$ cat config.mk
export PLATFORM = ihp-sg13g2
export DESIGN_NAME = hybrid_tdc_flat
export DESIGN_NICKNAME = d
export VERILOG_FILES = /design/src/rtl/hybrid_tdc_pkg.sv /design/src/rtl/hybrid_tdc_if.sv /design/src/rtl/hybrid_tdc_therm_popcount.sv /design/src/rtl/hybrid_tdc.sv /design/src/flat_wrapper.sv
export SDC_FILE = /design/constraint.sdc
export NUM_CORES = 1
export LEC_CHECK = 0
export BUFFER_PORTS_ARGS = -buffer_cell sg13g2_buf_1
export CAP_MARGIN = 20
export CORE_MARGIN = 18
export CORE_UTILIZATION = 57
export CTS_CLUSTER_DIAMETER = 30
export DETAILED_ROUTE_END_ITERATION = 10
export GPL_TIMING_DRIVEN = 1
export PLACE_DENSITY = 0.85
export RECOVER_POWER = 100
export SYNTH_ARGS = -nofsm -noshare
export SYNTH_HDL_FRONTEND = slang
export SYNTH_SLANG_ARGS = --single-unit
$ cat constraint.sdc
create_clock -name clk -period 1.2 [get_ports clk]
set_input_delay 0.12 -clock clk [delete_from_list [all_inputs] [get_ports clk]]
set_output_delay 0.12 -clock clk [all_outputs]
set_load 0.02 [all_outputs]
$ cat src/rtl/hybrid_tdc_pkg.sv
// tdc_pkg: shared widths, constants and FSM encoding for the hybrid TDC.
package tdc_pkg;

    localparam int COARSE_W = 6;
    localparam int FINE_W   = 3;
    localparam int CODE_W   = 9;

    localparam logic [CODE_W-1:0] CODE_OVF  = 9'h1FF;
    localparam logic [CODE_W-1:0] CODE_ZERO = 9'h000;

    typedef enum logic [1:0] {
        ST_IDLE      = 2'd0,
        ST_WAIT_HIGH = 2'd1,
        ST_HIGH      = 2'd2,
        ST_DONE      = 2'd3
    } tdc_state_e;

endpackage

$ cat src/rtl/hybrid_tdc_if.sv
// hybrid_tdc_if: PWM tap inputs, frame sync and measured duty-code outputs.
interface hybrid_tdc_if;
    import tdc_pkg::*;

    logic              en;
    logic              frame_sync;
    logic [7:0]        pwm_taps;
    logic [CODE_W-1:0] duty_code;
    logic              code_valid;
    logic              no_pulse;
    logic              overflow;

    modport master (
        output en, frame_sync, pwm_taps,
        input  duty_code, code_valid, no_pulse, overflow
    );

    modport slave (
        input  en, frame_sync, pwm_taps,
        output duty_code, code_valid, no_pulse, overflow
    );
endinterface

$ cat src/rtl/hybrid_tdc_therm_popcount.sv
// therm_popcount: counts set taps of a 7-bit thermometer code, clamped to 3 bits.
// Counting ones rather than locating the first zero makes isolated bubbles harmless.
module therm_popcount
    import tdc_pkg::*;
(
    input  logic [6:0]        therm,
    output logic [FINE_W-1:0] fine
);
    logic [3:0] sum_s;

    // Sum the set taps and saturate at the largest fine code
    always_comb begin
        sum_s = 4'd0;
        for (int i = 0; i < 7; i++) begin
            sum_s = sum_s + {3'd0, therm[i]};
        end
        if (sum_s > 4'd7) begin
            fine = 3'd7;
        end else begin
            fine = sum_s[2:0];
        end
    end
endmodule

$ cat src/rtl/hybrid_tdc.sv
// hybrid_tdc: measures the high time of a PWM frame as {coarse[5:0], fine[2:0]}.
// Optional macro HYBRID_TDC_AVG4_EN: report the rounded mean of the last four
// good captures instead of the single-frame capture.
module hybrid_tdc
    import tdc_pkg::*;
#(
    parameter int FRAME_LEN = 64
)(
    input  logic        clk,
    input  logic        rst_n,
    hybrid_tdc_if.slave bus
);
    localparam logic [COARSE_W-1:0] CNT_LAST = COARSE_W'(FRAME_LEN - 1);

    logic [7:0]          taps_s1_r, taps_s2_r;
    logic                fs_d1_r;
    logic [COARSE_W-1:0] cnt_r, prev_cnt_r;
    tdc_state_e          state_r, state_s;
    logic [CODE_W-1:0]   capture_r, pub_code_s, duty_code_r;
    logic [FINE_W-1:0]   fine_s;
    logic                high_s, frame_end_s, fall_s, pub_s, pub_np_s, pub_ovf_s;
    logic                code_valid_r, no_pulse_r, overflow_r;

    assign high_s      = taps_s2_r[0];
    assign frame_end_s = (cnt_r == CNT_LAST);

    therm_popcount u_popcount (
        .therm (taps_s2_r[7:1]),
        .fine  (fine_s)
    );

    // Two-stage tap synchronizer plus the first frame_sync delay stage
    always_ff @(posedge clk or negedge rst_n) begin
        if (!rst_n) begin
            taps_s1_r <= 8'd0;
            taps_s2_r <= 8'd0;
            fs_d1_r   <= 1'b0;
        end else begin
            taps_s1_r <= bus.pwm_taps;
            taps_s2_r <= taps_s1_r;
            fs_d1_r   <= bus.frame_sync;
        end
    end

    // Frame counter; loading from the first sync stage acts as the second delay,
    // so the counter reads 0 exactly when s2 holds the count-0 taps
    always_ff @(posedge clk or negedge rst_n) begin
        if (!rst_n) begin
            cnt_r <= 6'd0;
        end else if (fs_d1_r) begin
            cnt_r <= 6'd0;
        end else begin
            cnt_r <= cnt_r + 6'd1;
        end
    end

    // FSM state register
    always_ff @(posedge clk or negedge rst_n) begin
        if (!rst_n) begin
            state_r <= ST_IDLE;
        end else begin
            state_r <= state_s;
        end
    end

    // Next state and the result to publish at the last count of the frame
    always_comb begin
        state_s    = state_r;
        fall_s     = 1'b0;
        pub_s      = 1'b0;
        pub_code_s = CODE_ZERO;
        pub_np_s   = 1'b0;
        pub_ovf_s  = 1'b0;
        case (state_r)
            ST_IDLE: begin
                if (fs_d1_r && bus.en) begin
                    state_s = ST_WAIT_HIGH;
                end else begin
                    state_s = ST_IDLE;
                end
            end
            ST_WAIT_HIGH: begin
                if (frame_end_s) begin
                    pub_s = 1'b1;
                    if (high_s) begin
                        pub_code_s = CODE_OVF;
                        pub_ovf_s  = 1'b1;
                    end else begin
                        pub_code_s = CODE_ZERO;
                        pub_np_s   = 1'b1;
                    end
                end else if (high_s) begin
                    state_s = ST_HIGH;
                end else begin
                    state_s = ST_WAIT_HIGH;
                end
            end
            ST_HIGH: begin
                if (frame_end_s) begin
                    pub_s = 1'b1;
                    if (high_s) begin
                        pub_code_s = CODE_OVF;
                        pub_ovf_s  = 1'b1;
                    end else begin
                        pub_code_s = {prev_cnt_r, fine_s};
                    end
                end else if (!high_s) begin
                    fall_s  = 1'b1;
                    state_s = ST_DONE;
                end else begin
                    state_s = ST_HIGH;
                end
            end
            ST_DONE: begin
                if (frame_end_s) begin
                    pub_s      = 1'b1;
                    pub_code_s = capture_r;
                end else begin
                    state_s = ST_DONE;
                end
            end
            default: begin
                state_s = ST_IDLE;
            end
        endcase
        // Frame boundary and mid-frame resync override the per-state choice
        if (pub_s) begin
            state_s = bus.en ? ST_WAIT_HIGH : ST_IDLE;
        end else if (fs_d1_r && (state_r != ST_IDLE)) begin
            state_s = ST_WAIT_HIGH;
        end else begin
            state_s = state_s;
        end
    end

    // Track the last high count and latch the code at the falling edge
    always_ff @(posedge clk or negedge rst_n) begin
        if (!rst_n) begin
            prev_cnt_r <= 6'd0;
            capture_r  <= CODE_ZERO;
        end else begin
            if (((state_r == ST_WAIT_HIGH) || (state_r == ST_HIGH)) && high_s) begin
                prev_cnt_r <= cnt_r;
            end
            if (fall_s) begin
                capture_r <= {prev_cnt_r, fine_s};
            end
        end
    end

`ifdef HYBRID_TDC_AVG4_EN
    logic [2:0][CODE_W-1:0] hist_r;
    logic [2:0]             good_cnt_r;
    logic                   good_s;
    logic [10:0]            sum_s;

    assign good_s = pub_s & ~pub_np_s & ~pub_ovf_s;
    assign sum_s  = {2'b00, pub_code_s} + {2'b00, hist_r[0]} + {2'b00, hist_r[1]}
                  + {2'b00, hist_r[2]} + 11'd2;

    // History of the three previous good captures and a saturating good count
    always_ff @(posedge clk or negedge rst_n) begin
        if (!rst_n) begin
            hist_r     <= {(3*CODE_W){1'b0}};
            good_cnt_r <= 3'd0;
        end else if (good_s) begin
            hist_r <= {hist_r[1:0], pub_code_s};
            if (good_cnt_r != 3'd4) begin
                good_cnt_r <= good_cnt_r + 3'd1;
            end
        end
    end

    // Registered outputs: averaged code once four good captures exist
    always_ff @(posedge clk or negedge rst_n) begin
        if (!rst_n) begin
            duty_code_r  <= CODE_ZERO;
            code_valid_r <= 1'b0;
            no_pulse_r   <= 1'b0;
            overflow_r   <= 1'b0;
        end else if (good_s) begin
            code_valid_r <= (good_cnt_r >= 3'd3);
            if (good_cnt_r >= 3'd3) begin
                duty_code_r <= CODE_W'(sum_s >> 2);
                no_pulse_r  <= 1'b0;
                overflow_r  <= 1'b0;
            end
        end else if (pub_s && (good_cnt_r == 3'd4)) begin
            code_valid_r <= 1'b1;
            no_pulse_r   <= pub_np_s;
            overflow_r   <= pub_ovf_s;
        end else begin
            code_valid_r <= 1'b0;
        end
    end
`else
    // Registered outputs: single-frame capture published at the frame end
    always_ff @(posedge clk or negedge rst_n) begin
        if (!rst_n) begin
            duty_code_r  <= CODE_ZERO;
            code_valid_r <= 1'b0;
            no_pulse_r   <= 1'b0;
            overflow_r   <= 1'b0;
        end else begin
            code_valid_r <= pub_s;
            if (pub_s) begin
                duty_code_r <= pub_code_s;
                no_pulse_r  <= pub_np_s;
                overflow_r  <= pub_ovf_s;
            end
        end
    end
`endif

    assign bus.duty_code  = duty_code_r;
    assign bus.code_valid = code_valid_r;
    assign bus.no_pulse   = no_pulse_r;
    assign bus.overflow   = overflow_r;

endmodule

$ cat src/flat_wrapper.sv
// flat-port wrapper written by rule: the top's interface ports become plain ports
module hybrid_tdc_flat import tdc_pkg::*;
#(
    parameter int FRAME_LEN = 64
)
  (clk, rst_n, bus_en, bus_frame_sync, bus_pwm_taps, bus_duty_code, bus_code_valid, bus_no_pulse, bus_overflow);
  hybrid_tdc_if bus_i ();
  input  logic clk;
  input  logic rst_n;
  input wire logic [$bits(bus_i.en)-1:0] bus_en;
  input wire logic [$bits(bus_i.frame_sync)-1:0] bus_frame_sync;
  input wire logic [$bits(bus_i.pwm_taps)-1:0] bus_pwm_taps;
  output wire logic [$bits(bus_i.duty_code)-1:0] bus_duty_code;
  output wire logic [$bits(bus_i.code_valid)-1:0] bus_code_valid;
  output wire logic [$bits(bus_i.no_pulse)-1:0] bus_no_pulse;
  output wire logic [$bits(bus_i.overflow)-1:0] bus_overflow;
  assign bus_i.en = bus_en;
  assign bus_i.frame_sync = bus_frame_sync;
  assign bus_i.pwm_taps = bus_pwm_taps;
  assign bus_duty_code = bus_i.duty_code;
  assign bus_code_valid = bus_i.code_valid;
  assign bus_no_pulse = bus_i.no_pulse;
  assign bus_overflow = bus_i.overflow;
  hybrid_tdc #(.FRAME_LEN(FRAME_LEN)) u_core (.clk(clk), .rst_n(rst_n), .bus(bus_i));
endmodule
==> results of run 1 <==
-- timing repair --
action | 4_1_cts | 5_1_grt
endpoints found under the hold margin | 9 | 0
setup endpoints to repair | 0 | 10
resized for setup | 0 | 6
setup buffers | 0 | 6
hold buffers | 9 | 0
-- layout by cell type, fill, tap and decap left out, drive strengths merged --
master / count
xnor2: 8
nor3: 2
dlygate4sd3: 9
nand4: 2
or3: 1
nand3: 4
buf: 59
nor2b: 1
a22oi: 5
dfrbpq: 52
or2: 1
inv: 14
nor2: 16
nand2: 14
a21o: 2
and2: 1
a221oi: 3
a21oi: 13
and3: 1
xor2: 4
mux2: 11
nand2b: 11
o21ai: 26
-- how the worst max path moves through the flow --
stage / startpoint / cells past startpoint / slack, ps / to
floorplan: u_core.cnt_r[2] / 6 / 150 / u_core.capture_r[0]
global placement: u_core.taps_s2_r[2] / 6 / 80 / u_core.bus.duty_code[2]
detailed placement: u_core.cnt_r[3] / 7 / 50 / u_core.bus.duty_code[0]
CTS: u_core.cnt_r[3] / 7 / 30 / u_core.bus.duty_code[0]
global route: u_core.cnt_r[5] / 7 / -30 / u_core.bus.duty_code[0]
finish: u_core.cnt_r[5] / 6 / 60 / u_core.capture_r[8]
-- state kept, by name (all words and copies together), names as in the netlist, 2 cells and up --
register              count
u_core.bus.duty_code      9
u_core.state_r            2
u_core.prev_cnt_r         6
u_core.cnt_r              6
u_core.capture_r          9
u_core.taps_s1_r          8
u_core.taps_s2_r          8
-- cells by family (layout without fill, tap and decap cells) --
kind of cell / Yosys count / count (layout)
DFF: 52 / 52
buffers and inverters: 15 / 82
and+or+nand+nor: 54 / 54
xor gates and xnor gates: 12 / 12
AOI/OAI and AO/OA: 49 / 49
muxes: 11 / 11
-- area by class of cell --
type	count	area, um2
inverter	10	54.43
sequential	52	2551
multi-input combinational	126	1310
fill	280	1989
clock buffer	9	130.6
timing repair buffer	59	535.2
clock inverter	4	21.77
-- power by group through the flow --
stage	clock network (mW)	registers [mW]	logic, mW
after floorplan	0	2.59	0.233
after global routing	0.735	2.59	0.348
after global placement	0	2.61	0.294
after detailed placement	0	2.61	0.302
final	0.638	2.58	0.321
after CTS	0.656	2.58	0.320
-- layer usage --
metal   track usage, %  vias up  share of wire (%)
Metal5               0        -                  0
Metal4               0        0                1.7
Metal3           8.430       23                 42
Metal2           15.66      646                 56
Metal1               -      831                  -
-- tightest hold or removal path, delay by kind of cell --
kind,cells,cell delay (ps)
buffers and inverters,1,60
AOI/OAI and AO/OA,2,80
==> reports/metrics.yaml, run 1 <==
critical_path:
  slowest_delay_ps: 220
  worstPathCellList: "nand4_1 -> or2_2 -> buf_1 -> nand3_1 -> buf_4 -> mux2_1"
  worstPathArrival_ps: 1260
  worstPathRequired_ps: 1310
  worst_path_max_delay_cell: "or2_2"
  r2r_end: "u_core.capture_r[8]"
  cp-end-kind: "flip-flop"
  crit_fanout: 7
  crit_type: "reg -> reg"
  reg2regPathDepth: 6
  path_delay_family: "simple AND/OR/NAND/NOR gates"
  start_kind: "flip-flop"
  timing.rr.start: "u_core.cnt_r[5]"
  ff2ff_setup_slack_ps: 60
  cp_num_buf_inv: 2
grt:
  antenna_found_initial: 0
  grt_pass1_wl_um: 9100
  grt_max_degree: 9
  grt_usage_pct: 5.802
  grt.overflow.total: 0
  grt_pass1_vias: 1507
power:
  p_switching_mw: 0.5771
  p_leak_nw: 155.1
  combPwrFrac_pct: 9.0
  p_sw_share_pct: 16.29
  seqPwrFrac_pct: 72.9
  p_clk_share_pct: 18.0
  p_int_mw: 2.965
  power_mw: 3.543
  vdd_ir_drop_max_mv: 7.402
  cellPowerDensity_nw_per_um2: 769.6
synth:
  synth_xor_area_share_pct: 4.368
  syn_area_um2: 3988
  ys_warn_count: 1
  yosys.area.top_type: "dfrbpq_1"
  synth_cells: 193
  synth_seq_cells: 52
  synth_compound_area_share_pct: 11.96
  synth_mux_area_share_pct: 5.005
  synthTopCellsByArea: "dfrbpq_1 (64%), o21ai_1 (5.9%), mux2_1 (5.0%), a21oi_1 (3.0%), xnor2_1 (2.9%)"
  synth_top_area_share_pct: 63.88
  syn_avg_cell_area_um2: 20.66
  synth-simple-area-share_pct: 11.47
  synth_comb_area_leader: "compound AO/OA/AOI/OAI gates"
  synth_common_cells: "dfrbpq_1 (52), o21ai_1 (26), nor2_1 (15)"
  ys_types: 27
  mappedNetlistNets: 205
  ys.flop_type: "dfrbpq_1"
  yosysMostFrequentCell: "dfrbpq_1"
  yosysSeqAreaShare_pct: 63.88
cts:
  clkSinkCount: 52
  clockBufferDepth: 2
  cts_root_buf: "buf_4"
  cts_tree: "done"
  cts_htree_levels: 3
  path_clk_slew_ps: 50
  cts_buffers: 9
  clk_latency_ps: 230
cells_and_area:
  instances_no_fill: 260
  syn_to_final_growth_pct: 15.42
  n_antenna_cell: 0
  drive_above_1_share_pct: 6.538
  post-route-util_pct: 69.83
  fin_area_um2: 4603
  nets: 270
place:
  place_inst: 232
  place_hpwl_um: 3999
  post_dp_cell_area_um2: 4255
  place_worst_setup_slack_ps: 49.21
  port_buffers: 23
  gp_congestion: 0.4938
drt:
  antenna_left: 0
  vias_per_cell: 5.769
  route.detailed.drc: 0
  route.metal3.wl_um: 2426
  via_count: 1500
  drt_iter0_markers: 92
  wl_per_cell_um: 22.29
  routed_wl_um: 5795
  drt_first_pass_iters: 4
  dr_wl_metal4_um: 99
  metal2Wirelength_um: 3269
floorplan:
  die_w_um: 119.6
  die_h_um: 119.6
  die-area_um2: 14310
  tap_cells: 0
  core_area_um2: 6592
  io-pin-count: 24
  start_util_pct: 60.50
  row_count: 21
worst_hold_path:
  min-delay-start: "bus_en"
  worstHoldPathType: "in -> reg"
  whs_path_depth: 3
  worstHoldEndpoint: "u_core.state_r[0]"
timing:
  fin_crit_ps: 1142
  setup_ws_ps: 57.69
  fmax_mhz: 875.4
  totalNegativeSetupSlack_ps: 0
  grt_setup_unrepaired: "yes"
  worst_pin_slew_ps: 235.8
  timing.final.crit_share_pct: 95.19
  finClkSkew_ps: 5.921
  drv_fanout: 0
  hold_viol_final: 0
  slew_headroom_pct: 90.59
  finalSetupViolCount: 0
  whs_ps: 53.61
  slew_violations: 0
run:
  cap_violations: 0
run_status:
  status: "complete, no violations"
Note: power is estimated with default switching activity, not from simulation.
==> run 2: changes to the inputs <==
--- a/config.mk
+++ b/config.mk
@@ -8,12 +8,13 @@
 export BUFFER_PORTS_ARGS = -buffer_cell sg13g2_buf_1
 export CAP_MARGIN = 20
 export CORE_MARGIN = 18
-export CORE_UTILIZATION = 57
+export CORE_UTILIZATION = 55
 export CTS_CLUSTER_DIAMETER = 30
 export DETAILED_ROUTE_END_ITERATION = 10
 export GPL_TIMING_DRIVEN = 1
-export PLACE_DENSITY = 0.85
+export PLACE_DENSITY = 0.83
 export RECOVER_POWER = 100
 export SYNTH_ARGS = -nofsm -noshare
 export SYNTH_HDL_FRONTEND = slang
+export SYNTH_HIERARCHICAL = 1
 export SYNTH_SLANG_ARGS = --single-unit
==> run 2 against run 1 <==
The run now ends with setup timing unresolved. Wire length decreased by 0.95%. Area after synthesis decreased by 2.9%. Combinational power increased by 22%. Critical endpoint is now u_core/bus.duty_code[2].
==> reports/metrics.yaml, run 2 <==
drt:
  dr_wl_metal4_um: 89
  routed_wl_um: 5740
  via_count: 1462
  antenna_left: 0
  wl_per_cell_um: 22.78
  route.metal3.wl_um: 2282
  drt_iter0_markers: 62
  vias_per_cell: 5.802
  drt_first_pass_iters: 4
  route.detailed.drc: 0
  metal2Wirelength_um: 3369
floorplan:
  die_h_um: 119.9
  io-pin-count: 24
  tap_cells: 0
  row_count: 21
  die-area_um2: 14380
  start_util_pct: 58.40
  core_area_um2: 6630
  die_w_um: 119.9
cts:
  cts_root_buf: "buf_4"
  cts_htree_levels: 3
  cts_tree: "done"
  cts_buffers: 9
  clkSinkCount: 52
  clockBufferDepth: 2
  clk_latency_ps: 230
  path_clk_slew_ps: 50
synth:
  synth_top_area_share_pct: 65.79
  yosys.area.top_type: "dfrbpq_1"
  synthTopCellsByArea: "dfrbpq_1 (66%), mux2_1 (7.0%), o21ai_1 (5.4%), nand2_1 (3.7%), xnor2_1 (3.0%)"
  syn_avg_cell_area_um2: 22.13
  yosysMostFrequentCell: "dfrbpq_1"
  ys_types: 28
  syn_area_um2: 3872
  mappedNetlistNets: 187
  ys_warn_count: 5
  yosysSeqAreaShare_pct: 65.79
  synth_common_cells: "dfrbpq_1 (52), o21ai_1 (23), nand2_1 (20)"
  ys.flop_type: "dfrbpq_1"
  synth_cells: 175
  synth_seq_cells: 52
timing:
  finClkSkew_ps: 7.704
  grt_setup_unrepaired: "yes"
  fin_crit_ps: 1322
  fmax_mhz: 756.2
  totalNegativeSetupSlack_ps: -357.7
  slew_violations: 0
  whs_ps: 137.3
  hold_viol_final: 0
  finalSetupViolCount: 4
  worst_pin_slew_ps: 212.3
  setup_ws_ps: -122.4
  slew_headroom_pct: 91.53
  drv_fanout: 0
  timing.final.crit_share_pct: 110.2
critical_path:
  worstPathRequired_ps: 1320
  crit_top_cell: "o21ai_1"
  crit_type: "reg -> reg"
  worstPathCellList: "xnor2_1 -> xnor2_1 -> mux2_1 -> a221oi_1 -> buf_1 -> o21ai_1 -> nand2b_1 -> o21ai_1 -> o21ai_1"
  start_kind: "flip-flop"
  path_delay_family: "compound AO/OA/AOI/OAI gates"
  worstPathArrival_ps: 1440
  slowest_delay_ps: 190
  endpoint: "u_core/bus.duty_code[2]"
  cp_num_buf_inv: 1
  r2r_end: "u_core/bus.duty_code[2]"
  crit_cells: 9
  crit_fanout: 2
  worst_path_max_delay_cell: "dfrbpq_2"
  ff2ff_setup_slack_ps: -120
  reg2regPathDepth: 9
  timing.rr.start: "u_core/taps_s2_r[2]"
  cp-end-kind: "flip-flop"
  setup.worst_path.start: "u_core/taps_s2_r[2]"
worst_hold_path:
  worstHoldPathType: "in -> reg"
grt:
  antenna_found_initial: 0
  grt.overflow.total: 0
  grt_pass1_vias: 1491
  grt_usage_pct: 5.925
  grt_max_degree: 9
  grt_pass1_wl_um: 9331
cells_and_area:
  syn_to_final_growth_pct: 17.99
  multiInputGateArea_um2: 1277
  instances_no_fill: 252
  seqCellArea_um2: 2551
  final_cell_mix: "buf_1 (58), dfrbpq_1 (50), o21ai_1 (23), nand2_1 (20), mux2_1 (15)"
  nets: 259
  final_common_cell: "buf_1"
  drive_above_1_share_pct: 6.349
  fillers: 307
  n_antenna_cell: 0
  fin_area_um2: 4569
  post-route-util_pct: 68.91
place:
  place_inst: 223
  port_buffers: 23
  place_worst_setup_slack_ps: -127.6
  place_hpwl_um: 4376
  post_dp_cell_area_um2: 4222
  gp_congestion: 0.4682
power:
  cellPowerDensity_nw_per_um2: 804.3
  vdd_ir_drop_max_mv: 7.866
  power_mw: 3.675
  p_leak_nw: 154.3
run:
  cap_violations: 0
run_status:
  violations: "setup timing"
  status: "finished with violations"
run 2: changes by cell type in the layout (fill, tap and decap cells not counted), moves of 4 or more:
cell,change
buf_1,+11
a21oi_1,-9
inv_1,-8
nand2_1,+6
nor2_1,-6
a22oi_1,-4
mux2_1,+4
run 2: timing repair:
item                                    in CTS  in global routing
pin swaps                                    0                  3
endpoints found under the setup margin       3                 11
setup buffers                                1                  3
hold buffers                                 9                  0
resized for setup                            0                  3
hold endpoints to repair                     9                  0
run 2: worst min path at each step:
stage / start / end / slack [ps] / depth (start not counted)
2_1_floorplan: bus_frame_sync / u_core/fs_d1_r / 150 / 0
3_3_place_gp: u_core/taps_s1_r[5] / u_core/taps_s2_r[5] / 180 / 0
3_5_place_dp: u_core/taps_s1_r[5] / u_core/taps_s2_r[5] / 180 / 0
4_1_cts: bus_en / u_core/state_r[0] / 110 / 3
5_1_grt: bus_en / u_core/state_r[0] / 130 / 3
6_report: bus_en / u_core/state_r[0] / 140 / 3
run 2: cell families (layout without fill, tap and decap cells):
kind of cell | count (synthesis) | after routing | share of synthesized area (%)
AOI/OAI and AO/OA | 30 | 30 | 7.309
muxes | 16 | 16 | 7.545
and+or+nand+nor | 58 | 58 | 12.98
xor gates and xnor gates | 13 | 13 | 4.874
DFF | 52 | 52 | 65.79
buffers and inverters | 6 | 83 | 1.500
run 2: worst register-to-register path, stage delays in order, from the launching register on:
cell      delay (ps)
dfrbpq_2         190
xnor2_1          100
xnor2_1          120
mux2_1           180
a221oi_1         190
buf_1            120
o21ai_1           70
nand2b_1         100
o21ai_1           50
o21ai_1           90
run 2: area by class of cell:
| cell class | count | share of cell area [%] |
|---|---|---|
| multi-input combinational | 117 | 27.96 |
| sequential | 52 | 55.84 |
| clock inverter | 4 | 0.4766 |
| timing repair buffer | 65 | 12.15 |
| clock buffer | 12 | 3.336 |
| inverter | 2 | 0.2383 |
run 2: where the power goes:
part	switching (mW)	total, mW	internal, mW
logic	0.175	0.392	0.217
registers	0.0720	2.60	2.53
clock network	0.364	0.678	0.314
run 2: per-layer routing:
metal / global-route usage [%] / vias up / share of wire (%)
Metal1: - / 790 / -
Metal2: 16.40 / 653 / 59
Metal3: 8.298 / 19 / 40
Metal4: 0 / 0 / 1.6
Metal5: 0 / - / 0
==> run 3: changes to the inputs <==
--- a/config.mk
+++ b/config.mk
@@ -12,6 +12,7 @@
 export CTS_CLUSTER_DIAMETER = 30
 export DETAILED_ROUTE_END_ITERATION = 10
 export GPL_TIMING_DRIVEN = 1
+export HOLD_SLACK_MARGIN = 0.15
 export PLACE_DENSITY = 0.83
 export RECOVER_POWER = 100
 export SYNTH_ARGS = -nofsm -noshare
==> constraint.sdc (replaced) <==
create_clock -name clk -period 1.5 [get_ports clk]
set_input_delay 0.15 -clock clk [delete_from_list [all_inputs] [get_ports clk]]
set_output_delay 0.15 -clock clk [all_outputs]
set_load 0.02 [all_outputs]
==> run 3 against run 2 <==
The run now ends clean. Sequential cell count is the same. Combinational power shrank 25%. Clock power shrank 24%. Non-clock buffer count shrank 12. Setup slack gained 170 ps. Via count shrank 2.3%. Sequential power shrank 20%. Die area is the same. Critical endpoint is now u_core/bus.duty_code[1]. Largest cell class unchanged. Largest power group unchanged.
==> reports/metrics.yaml, run 3 (same netlist as run 2, synthesis figures left out) <==
critical_path:
  worstPathRequired_ps: 1590
  crit_fanout: 4
  start_kind: "flip-flop"
  cp-end-kind: "flip-flop"
  crit_type: "reg -> reg"
  timing.rr.start: "u_core/taps_s2_r[2]"
  reg2regPathDepth: 8
  r2r_end: "u_core/bus.duty_code[1]"
  worstPathArrival_ps: 1550
  ff2ff_setup_slack_ps: 40
power:
  p_int_mw: 2.419
  p_clk_share_pct: 17.7
  vdd_ir_drop_max_mv: 3.926
  p_leak_nw: 163.0
  cellPowerDensity_nw_per_um2: 649.8
  power_mw: 2.894
  combPwrFrac_pct: 10.1
  p_switching_mw: 0.4748
  seqPwrFrac_pct: 72.2
  p_sw_share_pct: 16.41
place:
  port_buffers: 23
  place_inst: 210
  gp_congestion: 0.4674
  place_hpwl_um: 3991
floorplan:
  die-area_um2: 14380
  die_w_um: 119.9
  row_count: 21
  io-pin-count: 24
  die_h_um: 119.9
  core_area_um2: 6630
  start_util_pct: 58.40
  tap_cells: 0
cells_and_area:
  seqCellArea_um2: 2551
  multiInputGateArea_um2: 1265
  fillers: 298
  final_common_cell: "dfrbpq_1"
  syn_to_final_growth_pct: 15.04
  final_cell_mix: "dfrbpq_1 (50), buf_1 (43), o21ai_1 (23), nand2_1 (20), mux2_1 (15)"
  n_antenna_cell: 0
  nets: 247
  instances_no_fill: 237
  drive_above_1_share_pct: 5.485
drt:
  drt_iter0_markers: 66
  top_layer: "Metal4"
  routed_wl_um: 5693
  antenna_left: 0
  wl_per_cell_um: 24.02
  dr_wl_metal4_um: 192
  vias_per_cell: 6.030
  metal2Wirelength_um: 3242
  route.detailed.drc: 0
  via_count: 1429
  route.metal3.wl_um: 2258
  drt_first_pass_iters: 4
grt:
  grt_max_degree: 9
  grt.overflow.total: 0
  grt_pass1_vias: 1527
  antenna_found_initial: 0
  grt_pass1_wl_um: 9172
  grt_usage_pct: 5.860
timing:
  fmax_mhz: 687.2
  slew_violations: 0
  finalSetupViolCount: 0
  worst_pin_slew_ps: 233.5
  drv_fanout: 0
  hold_viol_final: 0
  totalNegativeSetupSlack_ps: 0
  timing.final.crit_share_pct: 97.01
  grt_setup_unrepaired: "yes"
  fin_crit_ps: 1455
  finClkSkew_ps: 9.240
  slew_headroom_pct: 90.69
  whs_ps: 187.8
run_status:
  status: "complete, no violations"
cts:
  clk_latency_ps: 230
  cts_buffers: 9
  cts_htree_levels: 3
  cts_tree: "done"
  path_clk_slew_ps: 50
  clkSinkCount: 52
  cts_root_buf: "buf_4"
  clockBufferDepth: 2
worst_hold_path:
  worstHoldPathType: "reg -> reg"
  whs_path_depth: 0
  worstHoldEndpoint: "u_core/taps_s2_r[7]"
  min-delay-start: "u_core/taps_s1_r[7]"
run:
  cap_violations: 0
-- run 3: cell types whose count changed in the layout (fill, tap and decap cells not counted) --
| cell | change |
|---|---|
| nand2b_2 | -1 |
| nand2b_1 | +1 |
| dlygate4sd3_1 | +1 |
| nor3_1 | +1 |
| nor3_2 | -1 |
| buf_1 | -15 |
| buf_2 | -1 |
-- run 3: stage by stage --
step           worst slack, ps  util (%)  cell area [um2]
3_5_place_dp            -16.41     62.01             4111
4_1_cts                  43.25     66.89             4434
6_report                 44.83     67.19             4454
3_3_place_gp             121.7     62.01             4111
5_1_grt                 -11.04     67.19             4454
2_1_floorplan            179.0         -             3872
-- run 3: how the worst max path moves through the flow --
| stage | startpoint | end | slack (ps) | depth (start not counted) |
|---|---|---|---|---|
| after floorplan | u_core/taps_s2_r[2] | u_core/bus.duty_code[1] | 180 | 8 |
| after global placement | u_core/taps_s2_r[2] | u_core/bus.duty_code[1] | 120 | 8 |
| after detailed placement | u_core/taps_s2_r[2] | u_core/bus.duty_code[1] | -20 | 8 |
| after CTS | u_core/taps_s2_r[2] | u_core/bus.duty_code[1] | 40 | 8 |
| after global routing | u_core/taps_s2_r[2] | u_core/bus.duty_code[1] | -10 | 8 |
| final | u_core/taps_s2_r[2] | u_core/bus.duty_code[1] | 40 | 8 |
-- run 3: critical path, cell delays in order (launching register included) --
cell and delay (ps):
dfrbpq_2 220, xnor2_1 100, xnor2_1 140, mux2_1 200, a221oi_1 230, xor2_1 180
nand2b_1 100, o21ai_1 50, o21ai_1 90
-- run 3: final cells by class --
type	count	share of cell area, %
Clock inverter	4	0.4888
Multi-Input combinational cell	117	28.39
Sequential cell	52	57.27
Clock buffer	9	2.933
Timing Repair Buffer	53	10.67
Inverter	2	0.2444
-- run 3: routing by layer --
layer,vias to the layer above,GRT usage (%)
Metal2,632,15.64
Metal3,33,8.651
Metal5,-,0
Metal4,0,0
Metal1,764,-
-- run 3: power groups by stage --
| stage | clock network, mW | registers, mW | logic, mW |
|---|---|---|---|
| after detailed placement | 0 | 2.11 | 0.266 |
| after global placement | 0 | 2.11 | 0.252 |
| after CTS | 0.528 | 2.09 | 0.284 |
| final | 0.513 | 2.09 | 0.293 |
| after floorplan | 0 | 2.09 | 0.204 |
| after global routing | 0.591 | 2.10 | 0.321 |
-- run 3: repair_timing --
action / CTS / global route
hold buffers: 10 / 0
endpoints found under the setup margin: 1 / 1
setup buffers: 1 / 3
pin swaps: 1 / 4
endpoints found under the hold margin: 10 / 0
gates resized for setup: 0 / 2
